$ cat src/rtl/dlx_alu_pkg.sv
// ---------------------------------------------------------------------------
// dlx_alu_pkg
// Shared constants for the pipelined DLX execute-stage ALU:
//   - ALUSEL_* : operation class codes on alusel
//   - ALUOP_*  : arithmetic/logic operation codes on aluop
//   - LOAD_*   : load extension codes on aluop[2:0] for the MEM_READ class
//   - STATE_*  : shift FSM state encodings
//   - shift_kind_e / is_shift_op : helpers for the iterative shifter
// ---------------------------------------------------------------------------
package dlx_alu_pkg;

    localparam logic [2:0] ALUSEL_ARITH_LOGIC = 3'b001;
    localparam logic [2:0] ALUSEL_MEM_READ    = 3'b101;

    localparam logic [3:0] ALUOP_ADD  = 4'd0;
    localparam logic [3:0] ALUOP_HADD = 4'd1;
    localparam logic [3:0] ALUOP_SUB  = 4'd2;
    localparam logic [3:0] ALUOP_NOT  = 4'd3;
    localparam logic [3:0] ALUOP_AND  = 4'd4;
    localparam logic [3:0] ALUOP_OR   = 4'd5;
    localparam logic [3:0] ALUOP_XOR  = 4'd6;
    localparam logic [3:0] ALUOP_LHG  = 4'd7;
    localparam logic [3:0] ALUOP_SLL  = 4'd8;
    localparam logic [3:0] ALUOP_SRL  = 4'd9;
    localparam logic [3:0] ALUOP_SRA  = 4'd10;

    localparam logic [2:0] LOAD_LB  = 3'b000;
    localparam logic [2:0] LOAD_LH  = 3'b001;
    localparam logic [2:0] LOAD_LW  = 3'b011;
    localparam logic [2:0] LOAD_LBU = 3'b100;
    localparam logic [2:0] LOAD_LHU = 3'b101;

    localparam logic [0:0] STATE_IDLE  = 1'b0;
    localparam logic [0:0] STATE_SHIFT = 1'b1;

    typedef enum logic [1:0] {
        SHIFT_SLL,
        SHIFT_SRL,
        SHIFT_SRA
    } shift_kind_e;

    function automatic logic is_shift_op(input logic [3:0] op);
        return (op == ALUOP_SLL) || (op == ALUOP_SRL) || (op == ALUOP_SRA);
    endfunction

endpackage

$ cat src/rtl/dlx_alu_shift.sv
// ---------------------------------------------------------------------------
// dlx_alu_shift
// Iterative one-bit-per-cycle shifter (SLL/SRL/SRA) with a two-state FSM.
// The parent owns the handshake and the output register; this block only
// reports when its result may be loaded.
//   clk_i, rst_i   : clock, asynchronous active-high reset
//   en_i           : stage enable, 0 freezes all state
//   start_i        : load operand and amount, IDLE -> SHIFT (amount must be > 0)
//   kind_i         : shift flavour
//   data_i         : value to shift
//   amount_i       : number of single-bit steps
//   slot_free_i    : parent output register can take a result this cycle
//   busy_o         : FSM not in IDLE
//   done_o         : result_o/cout_o are loaded by the parent on this edge
//   result_o       : shifted value (valid while done_o)
//   cout_o         : last bit shifted out (valid while done_o)
// ---------------------------------------------------------------------------
module dlx_alu_shift
    import dlx_alu_pkg::*;
#(
    parameter int DW      = 32,
    parameter int SHAMT_W = 5
) (
    input  logic               clk_i,
    input  logic               rst_i,
    input  logic               en_i,
    input  logic               start_i,
    input  shift_kind_e        kind_i,
    input  logic [DW-1:0]      data_i,
    input  logic [SHAMT_W-1:0] amount_i,
    input  logic               slot_free_i,
    output logic               busy_o,
    output logic               done_o,
    output logic [DW-1:0]      result_o,
    output logic               cout_o
);

    logic [0:0]         state_q, state_d;
    logic [SHAMT_W-1:0] count_q, count_d;
    logic [DW-1:0]      data_q, data_d;
    shift_kind_e        kind_q, kind_d;
    logic               last_q, last_d;

    logic [DW-1:0]      shifted;
    logic               out_bit;

    // One-bit step of the currently held value.
    always_comb begin
        // NOTE: every combinational output gets a default first so no path
        // leaves it unassigned, which would infer a latch.
        shifted = data_q;
        out_bit = 1'b0;
        case (kind_q)
            SHIFT_SLL: begin
                shifted = {data_q[DW-2:0], 1'b0};
                out_bit = data_q[DW-1];
            end
            SHIFT_SRL: begin
                shifted = {1'b0, data_q[DW-1:1]};
                out_bit = data_q[0];
            end
            SHIFT_SRA: begin
                shifted = {data_q[DW-1], data_q[DW-1:1]};
                out_bit = data_q[0];
            end
            default: begin
                shifted = data_q;
                out_bit = 1'b0;
            end
        endcase
    end

    assign busy_o = (state_q == STATE_SHIFT);

    // With one step left the final shift is taken on the loading edge itself.
    // count==0 in SHIFT means the result was finished while the output slot
    // was occupied and is waiting in data_q.
    assign done_o   = busy_o && en_i && slot_free_i && (count_q <= SHAMT_W'(1));
    assign result_o = (count_q == '0) ? data_q : shifted;
    assign cout_o   = (count_q == '0) ? last_q : out_bit;

    always_comb begin
        state_d = state_q;
        count_d = count_q;
        data_d  = data_q;
        kind_d  = kind_q;
        last_d  = last_q;
        if (state_q == STATE_IDLE) begin
            if (start_i) begin
                state_d = STATE_SHIFT;
                count_d = amount_i;
                data_d  = data_i;
                kind_d  = kind_i;
                last_d  = 1'b0;
            end
        end else if (count_q != '0) begin
            data_d  = shifted;
            last_d  = out_bit;
            count_d = count_q - SHAMT_W'(1);
        end
        if (done_o) begin
            state_d = STATE_IDLE;
        end
    end

    // NOTE: the shift data register is reset along with the control state;
    // it is a single word, so clearing it costs nothing and keeps it known.
    always_ff @(posedge clk_i or posedge rst_i) begin
        if (rst_i) begin
            state_q <= STATE_IDLE;
            count_q <= '0;
            data_q  <= '0;
            kind_q  <= SHIFT_SLL;
            last_q  <= 1'b0;
        end else if (en_i) begin
            // NOTE: non-blocking assignments so every register samples the
            // pre-edge values regardless of statement order.
            state_q <= state_d;
            count_q <= count_d;
            data_q  <= data_d;
            kind_q  <= kind_d;
            last_q  <= last_d;
        end
    end

endmodule

$ cat src/rtl/dlx_alu_pipe.sv
// ---------------------------------------------------------------------------
// dlx_alu_pipe
// Handshaked DLX execute-stage ALU with a registered result stage, carry,
// signed-overflow and zero flags, an iterative shifter and load extension.
// Optional build macro: DLX_ALU_SAT_EN -- ADD/SUB saturate on signed overflow.
// Ports:
//   clk2, rst2      : clock, asynchronous active-high reset
//   en_ar           : stage enable, 0 freezes all state
//   in_valid/ready  : operand bundle handshake
//   aluin1, aluin2  : operand A, operand B / load data
//   aluop, alusel   : operation code and class
//   shift_nos       : shift amount
//   out_valid/ready : result handshake
//   aluout_ar       : registered result
//   carry, ovf, zero: registered flags
//   busy            : shift FSM active
// ---------------------------------------------------------------------------
module dlx_alu_pipe
    import dlx_alu_pkg::*;
#(
    parameter int DW      = 32,
    parameter int SHAMT_W = 5
) (
    input  logic               clk2,
    input  logic               rst2,
    input  logic               en_ar,
    input  logic               in_valid,
    output logic               in_ready,
    input  logic [DW-1:0]      aluin1,
    input  logic [DW-1:0]      aluin2,
    input  logic [3:0]         aluop,
    input  logic [2:0]         alusel,
    input  logic [SHAMT_W-1:0] shift_nos,
    output logic               out_valid,
    input  logic               out_ready,
    output logic [DW-1:0]      aluout_ar,
    output logic               carry,
    output logic               ovf,
    output logic               zero,
    output logic               busy
);

    localparam int H = DW / 2;

`ifdef DLX_ALU_SAT_EN
    localparam logic [DW-1:0] SAT_MAX = {1'b0, {(DW-1){1'b1}}};
    localparam logic [DW-1:0] SAT_MIN = {1'b1, {(DW-1){1'b0}}};
`endif

    logic          out_valid_q, out_valid_d;
    logic [DW-1:0] aluout_q, aluout_d;
    logic          carry_q, carry_d;
    logic          ovf_q, ovf_d;
    logic          zero_q, zero_d;

    logic          slot_free, accept, pop, is_shift, start_shift, load;
    logic          sh_busy, sh_done, sh_cout;
    logic [DW-1:0] sh_result;
    shift_kind_e   sh_kind;

    logic [DW:0]   sum_w, diff_w;
    logic [H:0]    hsum_w;
    logic          add_ovf, sub_ovf;
    logic [DW-1:0] res_c;
    logic          carry_c, ovf_c;

    // Handshake: the output slot is free when empty or being drained now.
    assign slot_free   = !out_valid_q || out_ready;
    assign in_ready    = en_ar && !sh_busy && slot_free;
    assign accept      = in_valid && in_ready;
    assign pop         = out_valid_q && out_ready && en_ar;
    assign is_shift    = (alusel == ALUSEL_ARITH_LOGIC) && is_shift_op(aluop);
    assign start_shift = accept && is_shift && (shift_nos != '0);
    assign load        = (accept && !start_shift) || sh_done;

    assign sh_kind = (aluop == ALUOP_SLL) ? SHIFT_SLL :
                     (aluop == ALUOP_SRL) ? SHIFT_SRL : SHIFT_SRA;

    dlx_alu_shift #(
        .DW      (DW),
        .SHAMT_W (SHAMT_W)
    ) u_shift (
        .clk_i       (clk2),
        .rst_i       (rst2),
        .en_i        (en_ar),
        .start_i     (start_shift),
        .kind_i      (sh_kind),
        .data_i      (aluin1),
        .amount_i    (shift_nos),
        .slot_free_i (slot_free),
        .busy_o      (sh_busy),
        .done_o      (sh_done),
        .result_o    (sh_result),
        .cout_o      (sh_cout)
    );

    // Widened adders expose the carry/borrow as the top bit.
    assign sum_w   = {1'b0, aluin1} + {1'b0, aluin2};
    assign diff_w  = {1'b0, aluin1} - {1'b0, aluin2};
    assign hsum_w  = {1'b0, aluin1[H-1:0]} + {1'b0, aluin2[H-1:0]};
    assign add_ovf = (aluin1[DW-1] == aluin2[DW-1]) && (sum_w[DW-1] != aluin1[DW-1]);
    assign sub_ovf = (aluin1[DW-1] != aluin2[DW-1]) && (diff_w[DW-1] != aluin1[DW-1]);

    // Single-cycle result; shifts here only cover a zero shift amount.
    always_comb begin
        res_c   = '0;
        carry_c = 1'b0;
        ovf_c   = 1'b0;
        case (alusel)
            ALUSEL_ARITH_LOGIC: begin
                case (aluop)
                    ALUOP_ADD: begin
                        res_c   = sum_w[DW-1:0];
                        carry_c = sum_w[DW];
                        ovf_c   = add_ovf;
`ifdef DLX_ALU_SAT_EN
                        // On overflow the true result has the sign of A.
                        if (add_ovf) res_c = aluin1[DW-1] ? SAT_MIN : SAT_MAX;
`endif
                    end
                    ALUOP_SUB: begin
                        res_c   = diff_w[DW-1:0];
                        carry_c = diff_w[DW];
                        ovf_c   = sub_ovf;
`ifdef DLX_ALU_SAT_EN
                        if (sub_ovf) res_c = aluin1[DW-1] ? SAT_MIN : SAT_MAX;
`endif
                    end
                    ALUOP_HADD: begin
                        res_c   = {{H{hsum_w[H-1]}}, hsum_w[H-1:0]};
                        carry_c = hsum_w[H];
                    end
                    ALUOP_NOT: res_c = ~aluin2;
                    ALUOP_AND: res_c = aluin1 & aluin2;
                    ALUOP_OR:  res_c = aluin1 | aluin2;
                    ALUOP_XOR: res_c = aluin1 ^ aluin2;
                    ALUOP_LHG: res_c = {aluin2[H-1:0], {H{1'b0}}};
                    ALUOP_SLL, ALUOP_SRL, ALUOP_SRA: res_c = aluin1;
                    default:   res_c = '0;
                endcase
            end
            ALUSEL_MEM_READ: begin
                case (aluop[2:0])
                    LOAD_LB:  res_c = {{(DW-8){aluin2[7]}}, aluin2[7:0]};
                    LOAD_LBU: res_c = {{(DW-8){1'b0}}, aluin2[7:0]};
                    LOAD_LH:  res_c = {{(DW-16){aluin2[15]}}, aluin2[15:0]};
                    LOAD_LHU: res_c = {{(DW-16){1'b0}}, aluin2[15:0]};
                    default:  res_c = aluin2;
                endcase
            end
            default: res_c = aluin2;
        endcase
    end

    // Output register: a load wins over a pop, giving one result per cycle.
    always_comb begin
        out_valid_d = out_valid_q;
        aluout_d    = aluout_q;
        carry_d     = carry_q;
        ovf_d       = ovf_q;
        zero_d      = zero_q;
        if (load) begin
            out_valid_d = 1'b1;
            aluout_d    = sh_done ? sh_result : res_c;
            carry_d     = sh_done ? sh_cout : carry_c;
            ovf_d       = sh_done ? 1'b0 : ovf_c;
            zero_d      = (aluout_d == '0);
        end else if (pop) begin
            out_valid_d = 1'b0;
        end
    end

    always_ff @(posedge clk2 or posedge rst2) begin
        if (rst2) begin
            out_valid_q <= 1'b0;
            aluout_q    <= '0;
            carry_q     <= 1'b0;
            ovf_q       <= 1'b0;
            zero_q      <= 1'b0;
        end else if (en_ar) begin
            out_valid_q <= out_valid_d;
            aluout_q    <= aluout_d;
            carry_q     <= carry_d;
            ovf_q       <= ovf_d;
            zero_q      <= zero_d;
        end
    end

    assign out_valid = out_valid_q && en_ar;
    assign aluout_ar = aluout_q;
    assign carry     = carry_q;
    assign ovf       = ovf_q;
    assign zero      = zero_q;
    assign busy      = sh_busy;

endmodule
$ cat config.mk
export PLATFORM = asap7
export DESIGN_NAME = dlx_alu_pipe
export DESIGN_NICKNAME = d
export VERILOG_FILES = /design/src/rtl/dlx_alu_pkg.sv /design/src/rtl/dlx_alu_shift.sv /design/src/rtl/dlx_alu_pipe.sv
export SDC_FILE = /design/constraint.sdc
export NUM_CORES = 1
export LEC_CHECK = 0
export ABC_AREA = 1
export BUFFER_PORTS_ARGS = -buffer_cell BUFx2_ASAP7_75t_R
export CAP_MARGIN = 20
export CORE_MARGIN = 1
export CORE_UTILIZATION = 35
export CORNER = TC
export DETAILED_ROUTE_END_ITERATION = 10
export GPL_TIMING_DRIVEN = 0
export SLEW_MARGIN = 25
export SYNTH_ARGS = -nofsm -noshare
export SYNTH_HDL_FRONTEND = slang
export SYNTH_SLANG_ARGS = --single-unit
$ cat constraint.sdc
# times in ps, capacitances in fF
create_clock -name clk2 -period 470 [get_ports clk2]
set_input_delay 23.5 -clock clk2 [delete_from_list [all_inputs] [get_ports clk2]]
set_output_delay 23.5 -clock clk2 [all_outputs]
set_load 1 [all_outputs]
==> results.md, run 1 <==
- Max cap viols: 0
- Die area: 688.6 µm²
- Worst setup EP type: flop
- PortBufs: between 80 and 90
- Post-Syn Instances: 1956
- RR Startpoint: u_shift.count_q[2]$_DFFE_PP0P_
- Clock slew at reported path FFs: ~17 ps
- Seq cells post-synth: 77
- Cell internal pwr: ~0.00077 W
- Routability cong.: between 0.6 and 0.7
- Number of fillers in the final layout: 3095
- Period Utilization, post-route: approximately 100%
- Setup CP Type: flop to flop
- First-pass GRT wire length: between 10000 and 15000 µm
- Max clock buf depth: 2
- M4 routed WL: approximately 1100 µm
- Worst VDD drop: about 2.4 mV
- Non-Filler Instances: about 2300
- R2R Setup Slk: ~11 ps
- Sequential element share of the synthesized area: 14.19%
- Hold Crit Depth: 4
- Core area: ~580 µm²
- Power Density: roughly 6500 nW/µm²
- Synth warn: 1
- WHS: 6.803 ps
- Largest net degree at the start of global routing: 33
- M3 routed WL: approximately 3300 µm
- Highest layer used for signal routing: M6
- Dpl cell area: ~220 µm²
- ANT nets after route: 0
- Starting DRT DRC Count: ~430
- Reg power frac: 24.8%
- Share of cells above drive strength 1: ~25%
- Vias in the first global route: roughly 16000
- Switching share of power: between 40 and 50%
- Outcome: complete, no violations
- Syn-to-layout area delta: 9.031%
- Min-delay worst type: input port to flop
- WP data arrival: around 500 ps
- Fin util: about two fifths
- Initial Util: between 30% and 40%
- RSZ-0062 raised after global routing: false
- Clock Power Share: a little over a tenth
- Mapped Area: between 200 and 250 µm²
- Hpwl dp: 6029 µm
- Tightest Pin Transition: 169.1 ps
- Highest clock rate: between 2 and 2.5 GHz
- Mean Syn Cell Area: roughly 0.11 µm²
- Hold Path Origin: shift_nos[0]
- # DRC: 0
- Final net count: 2222
- Via count: around 19000
- Clk sink count: 77
- Slew HR: 47.15%
- Hold EP: u_shift.count_q[0]$_DFFE_PP0P_
- Setup violations, final: 0
- Static Leak: 169.5 nW
- Skew-Pair Late Insertion Delay: approximately 58 ps
- GRT Util Overall: 12.02%
- Critical path origin: u_shift.count_q[2]$_DFFE_PP0P_
- Crit path required time: roughly 510 ps
- Final WL: 7071 µm
- FFs w/ async S/R, synth: 100.0%
- Mean routed wirelength per cell: a little over 3 µm
- Tot Pwr: ~0.0015 W
- WL M2: between 2000 and 3000 µm
- Most frequently used flop master after synthesis: DFFASRHQNx1
- Slew Viols, Final: 0
- Most common cell after layout, fill and taps aside: INVx1
- Startpoint Class: flop
- Die Span X: between 20 and 30 µm
- R2R Path End: zero$_DFFE_PP0P_
- Worst r2r path cells: 12
- Fin Clk Skew: between 4 and 5 ps
- Critical Path Fanout Max: 10
- Synth unique cells: 44
- Total CTS buffers: 9
- # diodes: 0
- Post-route cell area: roughly 220 µm²
- Cell total after placement: 2300
- Boundary Pins: about 120
- Final Hold Vio Count: 0
- DRT Pass-1 Iters: 4
- Post-layout min period: between 400 and 500 ps
- H-Tree Depth: 3
- Total grt overflow: 0
- CTS tree: done
- Logic pwr share: ~64%
- Vias per Instance: 8.051
- Die height: ~26 µm
- Site Rows: 89
- Switch Pwr: ~0.00070 W
- Clock root cell: BUFx8
- Most frequent cells in the layout: INVx1 (285), NOR2x1 (217), NAND2x1 (217)
==> logic make-up (layout without fill, tap and decap cells) <==
logic type | after synthesis | count (layout) | share of synthesized area (%)
buffers and inverters | 391 | 503 | 10.54
adders and majority gates | 8 | 8 | 0.5813
xor gates and xnor gates | 59 | 59 | 4.601
AOI/OAI and AO/OA | 749 | 749 | 39.90
other | 1 | 77 | 0.02127
DFF | 77 | 77 | 14.19
and+or+nand+nor | 671 | 671 | 30.16
==> synthesized netlist by cell type (3+ instances only) <==
cell type | n | area, µm²
AND2x2 | 114 | 9.973
AO22x1 | 30 | 3.937
BUFx2 | 58 | 4.228
OA211x2 | 5 | 0.5832
DFFASRHQNx1 | 77 | 29.19
INVx2 | 8 | 0.4666
OAI22x1 | 4 | 0.5832
OR2x2 | 11 | 0.9623
AO32x1 | 35 | 4.082
NOR2x1 | 217 | 18.98
OAI21x1 | 172 | 20.06
AND4x1 | 4 | 0.4082
BUFx3 | 15 | 1.312
XOR2x2 | 35 | 5.613
OA21x2 | 97 | 9.900
AOI21x1 | 157 | 18.31
XNOR2x2 | 24 | 3.849
NAND2x1 | 218 | 19.07
NAND2x2 | 15 | 2.187
OR3x1 | 27 | 2.362
INVx1 | 288 | 12.60
BUFx6f | 14 | 2.041
AOI22x1 | 24 | 3.499
NOR3x1 | 10 | 1.604
AOI211x1 | 11 | 1.925
BUFx4f | 3 | 0.3499
NAND3x1 | 15 | 2.406
AND3x1 | 28 | 2.449
NOR2x2 | 8 | 1.166
AO21x1 | 208 | 18.20
MAJx2 | 6 | 0.7873
==> how the worst max path moves through the flow <==
stage                            end  cells after the start
global placement    zero$_DFFE_PP0P_                     21
finish              zero$_DFFE_PP0P_                     12
detailed placement  zero$_DFFE_PP0P_                     21
floorplan           zero$_DFFE_PP0P_                     14
CTS                 zero$_DFFE_PP0P_                     13
global route        zero$_DFFE_PP0P_                     13
==> routing by layer <==
metal	global-route usage (%)	up-vias
M1	-	6768
M2	28.05	10250
M3	23.30	1533
M4	5.214	139
M5	2.009	10
M6	0	0
M7	0	-
==> power by group through the flow <==
stage          clock network [W]  registers (W)  logic [W]
6_report                0.000157       0.000364   0.000945
3_5_place_dp                   0       0.000369   0.000931
3_3_place_gp                   0       0.000369   0.000924
4_1_cts                 0.000159       0.000364   0.000935
2_1_floorplan                  0       0.000361   0.000747
5_1_grt                 0.000165       0.000370   0.000984
==> area by class of cell <==
| class | count | area [µm²] | share of cell area (%) |
|---|---|---|---|
| buffer | 93 | 8.456 | 3.771 |
| multi-input combinational | 1487 | 154.8 | 69.04 |
| tie | 77 | 3.368 | 1.502 |
| tap | 178 | 5.190 | 2.315 |
| clock buffer | 10 | 1.648 | 0.7347 |
| sequential | 77 | 29.19 | 13.02 |
| timing repair buffer | 96 | 7.509 | 3.348 |
| clock inverter | 6 | 0.7873 | 0.3511 |
| inverter | 298 | 13.28 | 5.923 |
==> flip-flops by register name (all words and copies together), names as in the netlist, 2 cells and up <==
register	cells
aluout_ar	32
u_shift.data_q	32
u_shift.count_q	5
u_shift.kind_q	2
==> critical path, stage by stage (launching register included) <==
cell and delay (ps):
DFFASRHQNx1 72, AND4x1 59, NAND2x2 33, INVx2 38
BUFx2 49, BUFx2 45, AO32x1 36, OAI21x1 25
NOR3x1 19, NAND3x1 14, NOR2x1 14, NAND2x1 11
OAI21x1 12
==> metrics by stage <==
step | TNS, ps | setup slack [ps]
after global routing | 0 | 0.9708
after CTS | 0 | 6.280
final | 0 | 10.87
after floorplan | 0 | 76.52
after detailed placement | -11.53 | -11.53
after global placement | -8.603 | -8.603
==> timing repair <==
item | 4_1_cts | 5_1_grt
pin swaps | 0 | 0
hold buffers | 5 | 0
cloned | 0 | 0
gates resized for setup | 0 | 3
hold endpoints to repair | 27 | 0
setup buffers | 1 | 0
endpoints found under the setup margin | 1 | 1
Note: power is estimated with default switching activity, not from simulation.
==> run 2, diff against run 1 <==
--- a/config.mk
+++ b/config.mk
@@ -6,7 +6,5 @@
 export NUM_CORES = 1
 export LEC_CHECK = 0
-export ABC_AREA = 1
 export BUFFER_PORTS_ARGS = -buffer_cell BUFx2_ASAP7_75t_R
-export CAP_MARGIN = 20
 export CORE_MARGIN = 1
 export CORE_UTILIZATION = 35
==> constraint.sdc (replaced) <==
# times in ps, capacitances in fF
create_clock -name clk2 -period 470 [get_ports clk2]
set_input_delay 47 -clock clk2 [delete_from_list [all_inputs] [get_ports clk2]]
set_output_delay 47 -clock clk2 [all_outputs]
set_load 1 [all_outputs]
==> results.md, run 2 <==
- M3 routed WL: 3454 µm (was 3270 µm)
- Setup CP Type: input port to flop (was flop to flop)
- Outcome: finished, violations left (was complete, no violations)
- Total grt overflow: 0 (unchanged)
- PortBufs: 76 (was 88)
- Period Utilization, post-route: 100.3% (was 97.69%)
- CTS tree: done (unchanged)
- Synth unique cells: 48 (was 44)
- Switch Pwr: 0.0006335 W (was 0.0006984 W)
- WL M2: 2473 µm (was 2550 µm)
- Post-layout min period: 471.6 ps (was 459.1 ps)
- Min-delay worst type: input port to async pin (was input port to flop)
- Most common cell after layout, fill and taps aside: BUFx2 (was INVx1)
- Logic pwr share: 62.1% (was 64.4%)
- Compound-Gate Fraction of Synth Area: 39.70% (was 39.90%)
- Worst setup EP type: flop (unchanged)
- Routability cong.: 0.6671 (was 0.6887)
- Max clock buf depth: 2 (unchanged)
- Boundary Pins: 119 (unchanged)
- Clock Power Share: 10.6% (was 10.7%)
- Slew HR: 67.68% (was 47.15%)
- Hpwl dp: 5883 µm (was 6029 µm)
- RSZ-0062 raised after global routing: true (was false)
- Non-Filler Instances: 2099 (was 2322)
- Syn-to-layout area delta: 10.59% (was 9.031%)
- Mean Syn Cell Area: 0.1154 µm² (was 0.1052 µm²)
- Crit-path cells: BUFx3, INVx1, AND4x1, OR2x2, BUFx2, AO222x2, AO211x2, AO221x1, AOI21x1, AND5x1, AND5x1, AND5x1, AO32x2 (was AND4x1, NAND2x2, INVx2, BUFx2, BUFx2, AO32x1, OAI21x1, NOR3x1, NAND3x1, NOR2x1, NAND2x1, OAI21x1)
- Crit path required time: 506 ps (was 509 ps)
- Simple-Gate Fraction of Synth Area: 26.05% (was 30.16%)
- Synth top area cells: DFFASRHQNx1 (15%), AO21x1 (8.5%), AND2x2 (6.3%) (was DFFASRHQNx1 (14%), OAI21x1 (9.8%), NAND2x1 (9.3%))
- Total CTS buffers: 9 (unchanged)
- # diodes: 0 (unchanged)
- Vias in the first global route: 16090 (was 16050)
- Worst VDD drop: 2.577 mV (was 2.371 mV)
- Static Leak: 175.2 nW (was 169.5 nW)
- Post-Syn Instances: 1721 (was 1956)
- Cell internal pwr: 0.0008389 W (was 0.0007682 W)
- Critical Path Fanout Max: 10 (unchanged)
- Initial Util: 35.60% (was 35.38%)
- Via count: 19290 (was 18700)
- Seq cells post-synth: 77 (unchanged)
- H-Tree Depth: 3 (unchanged)
- ANT nets after route: 0 (unchanged)
- Die area: 666.9 µm² (was 688.6 µm²)
- Top-count cell post-synth: AO21x1 (was INVx1)
- Failing checks: setup timing
- M4 routed WL: 969 µm (was 1058 µm)
- Vias per Instance: 9.189 (was 8.051)
- Area share of fa/ha/maj cells after synthesis: 4.102% (was 0.5813%)
- Top cell family by delay on the critical path: simple AND/OR/NAND/NOR gates (unchanged)
- Share of cells above drive strength 1: 44.10% (was 25.05%)
- GRT Util Overall: 12.53% (was 12.02%)
- Synth cell count leaders: AO21x1 (193), AND2x2 (144), BUFx2 (135), INVx1 (124), AND3x1 (96) (was INVx1 (288), NAND2x1 (218), NOR2x1 (217), AO21x1 (208), OAI21x1 (172))
- Synth warn: 1 (unchanged)
- First-pass GRT wire length: 10190 µm (was 10050 µm)
- Starting DRT DRC Count: 455 (was 428)
- Most frequently used flop master after synthesis: DFFASRHQNx1 (unchanged)
- Skew-Pair Late Insertion Delay: 57 ps (was 58 ps)
- Power Density: 6702 nW/µm² (was 6541 nW/µm²)
- Setup violations, final: 1 (was 0)
- Final WL: 7223 µm (was 7071 µm)
- Sequential element share of the synthesized area: 14.69% (was 14.19%)
- Share of the synthesized area in the top cell type: 14.69% (was 14.19%)
- DRT Pass-1 Iters: 4 (unchanged)
- Most frequent cells in the layout: BUFx2 (199), AO21x1 (192), AND2x2 (143) (was INVx1 (285), NOR2x1 (217), NAND2x1 (217))
- Largest net degree at the start of global routing: 33 (unchanged)
- Final Hold Vio Count: 0 (unchanged)
- FFs w/ async S/R, synth: 100.0% (unchanged)
- Clock slew at reported path FFs: 16 ps (was 17 ps)
- Clock root cell: BUFx8 (unchanged)
- Tightest Pin Transition: 103.4 ps (was 169.1 ps)
- Mapped Area: 198.7 µm² (was 205.7 µm²)
- Reg power frac: 27.3% (was 24.8%)
- Slowest CP cell: AO222x2 (was DFFASRHQNx1)
- CP most frequent cell: AND5x1
- Final net count: 2003 (was 2222)
- Core area: 558.1 µm² (was 581.3 µm²)
- Clk sink count: 77 (unchanged)
- Fin util: 39.37% (was 38.58%)
- Cell total after placement: 2049 (was 2300)
- Die Span X: 25.83 µm (was 26.24 µm)
- Highest clock rate: 2.120 GHz (was 2.178 GHz)
- Main combinational cell family by area after synthesis: compound AO/OA/AOI/OAI gates (unchanged)
- Site Rows: 87 (was 89)
- # DRC: 0 (unchanged)
- Slew Viols, Final: 0 (unchanged)
- Critical path's largest stage delay: 49 ps (was 72 ps)
- Switching share of power: 43.02% (was 47.61%)
- WP data arrival: 508 ps (was 498 ps)
- Fin Clk Skew: 3.597 ps (was 4.022 ps)
- Startpoint Class: input port (was flop)
- Buf+Inv Stages, Crit Path: 3 (unchanged)
- XOR/XNOR share of the synthesized area: 6.561% (was 4.601%)
- Max cap viols: 0 (unchanged)
- Synth area leader: DFFASRHQNx1 (unchanged)
- Final setup margin: -1.624 ps (was 10.87 ps)
- Die height: 25.83 µm (was 26.24 µm)
- Mean routed wirelength per cell: 3.441 µm (was 3.045 µm)
==> run 2: worst paths after layout <==
kind	slack, ps	endpoint	from	cells after the start
max	-2	zero$_DFFE_PP0P_	aluop[1]	13
min	16	aluout_ar[1]$_DFFE_PP0P_	rst2	3
max reg2reg	0.7	zero$_DFFE_PP0P_	u_shift.count_q[3]$_DFFE_PP0P_	12
min reg2reg	56	u_shift.last_q$_DFFE_PP0P_	u_shift.last_q$_DFFE_PP0P_	1
max in group asynchronous	346	aluout_ar[12]$_DFFE_PP0P_	rst2	5
min in group clk2	17	out_valid_q$_DFFE_PP0P_	out_ready	3
==> run 2: cell type report <==
class	count	area, µm²
Inverter	126	5.613
Tap cell	174	5.074
Multi-Input combinational cell	1361	152.2
Clock buffer	13	1.997
Buffer	154	12.60
Clock inverter	3	0.2333
Sequential cell	77	29.19
Fill cell	2936	338.4
Timing Repair Buffer	114	9.419
Tie cell	77	3.368
==> run 2: what timing repair did <==
item,4_1_cts,5_1_grt
setup buffers,16,19
resized for setup,24,13
hold buffers,1,0
setup endpoints to repair,1,1
pin swaps,6,15
hold endpoints to repair,14,0
==> run 2: power groups by stage <==
| stage | Clock (W) | Sequential, W | Combinational, W |
|---|---|---|---|
| after global routing | 0.000164 | 0.000407 | 0.000946 |
| after detailed placement | 0 | 0.000409 | 0.000856 |
| final | 0.000156 | 0.000401 | 0.000915 |
| after floorplan | 0 | 0.000394 | 0.000686 |
| after global placement | 0 | 0.000409 | 0.000849 |
| after CTS | 0.000157 | 0.000399 | 0.000888 |
==> run 2: kinds of logic after synthesis <==
kind of cell    after synthesis
simple gates                555
compound gates              664
xor+xnor                     81
flops                        77
buf+inv                     282
other cells                   1
fa+ha+maj                    61
==> run 2: per-stage QoR <==
step	cell area [µm²]	setup slack (ps)	hold WS [ps]	setup TNS (ps)	total power (W)
final	219.7	-1.624	15.72	-1.624	0.001473
after global routing	219.7	-2.095	15.19	-2.095	0.001517
after CTS	217.7	0.1106	15.02	0	0.001444
after detailed placement	213.5	-71.80	56.55	-274.0	0.001265
after global placement	212.8	-70.26	56.31	-247.6	0.001258
after floorplan	202.2	-0.4457	53.82	-0.4457	0.001080
==> run 2: per-layer routing <==
metal | track usage [%] | share of wire [%]
M2 | 28.61 | 34
M3 | 25.25 | 48
M4 | 3.468 | 13
M5 | 3.574 | 4.5
M6 | 0 | 0
M7 | 0 | 0
==> run 2: worst min-delay path, stage by stage <==
cell	delay [ps]
BUFx2	15
BUFx2	19
INVx3	20
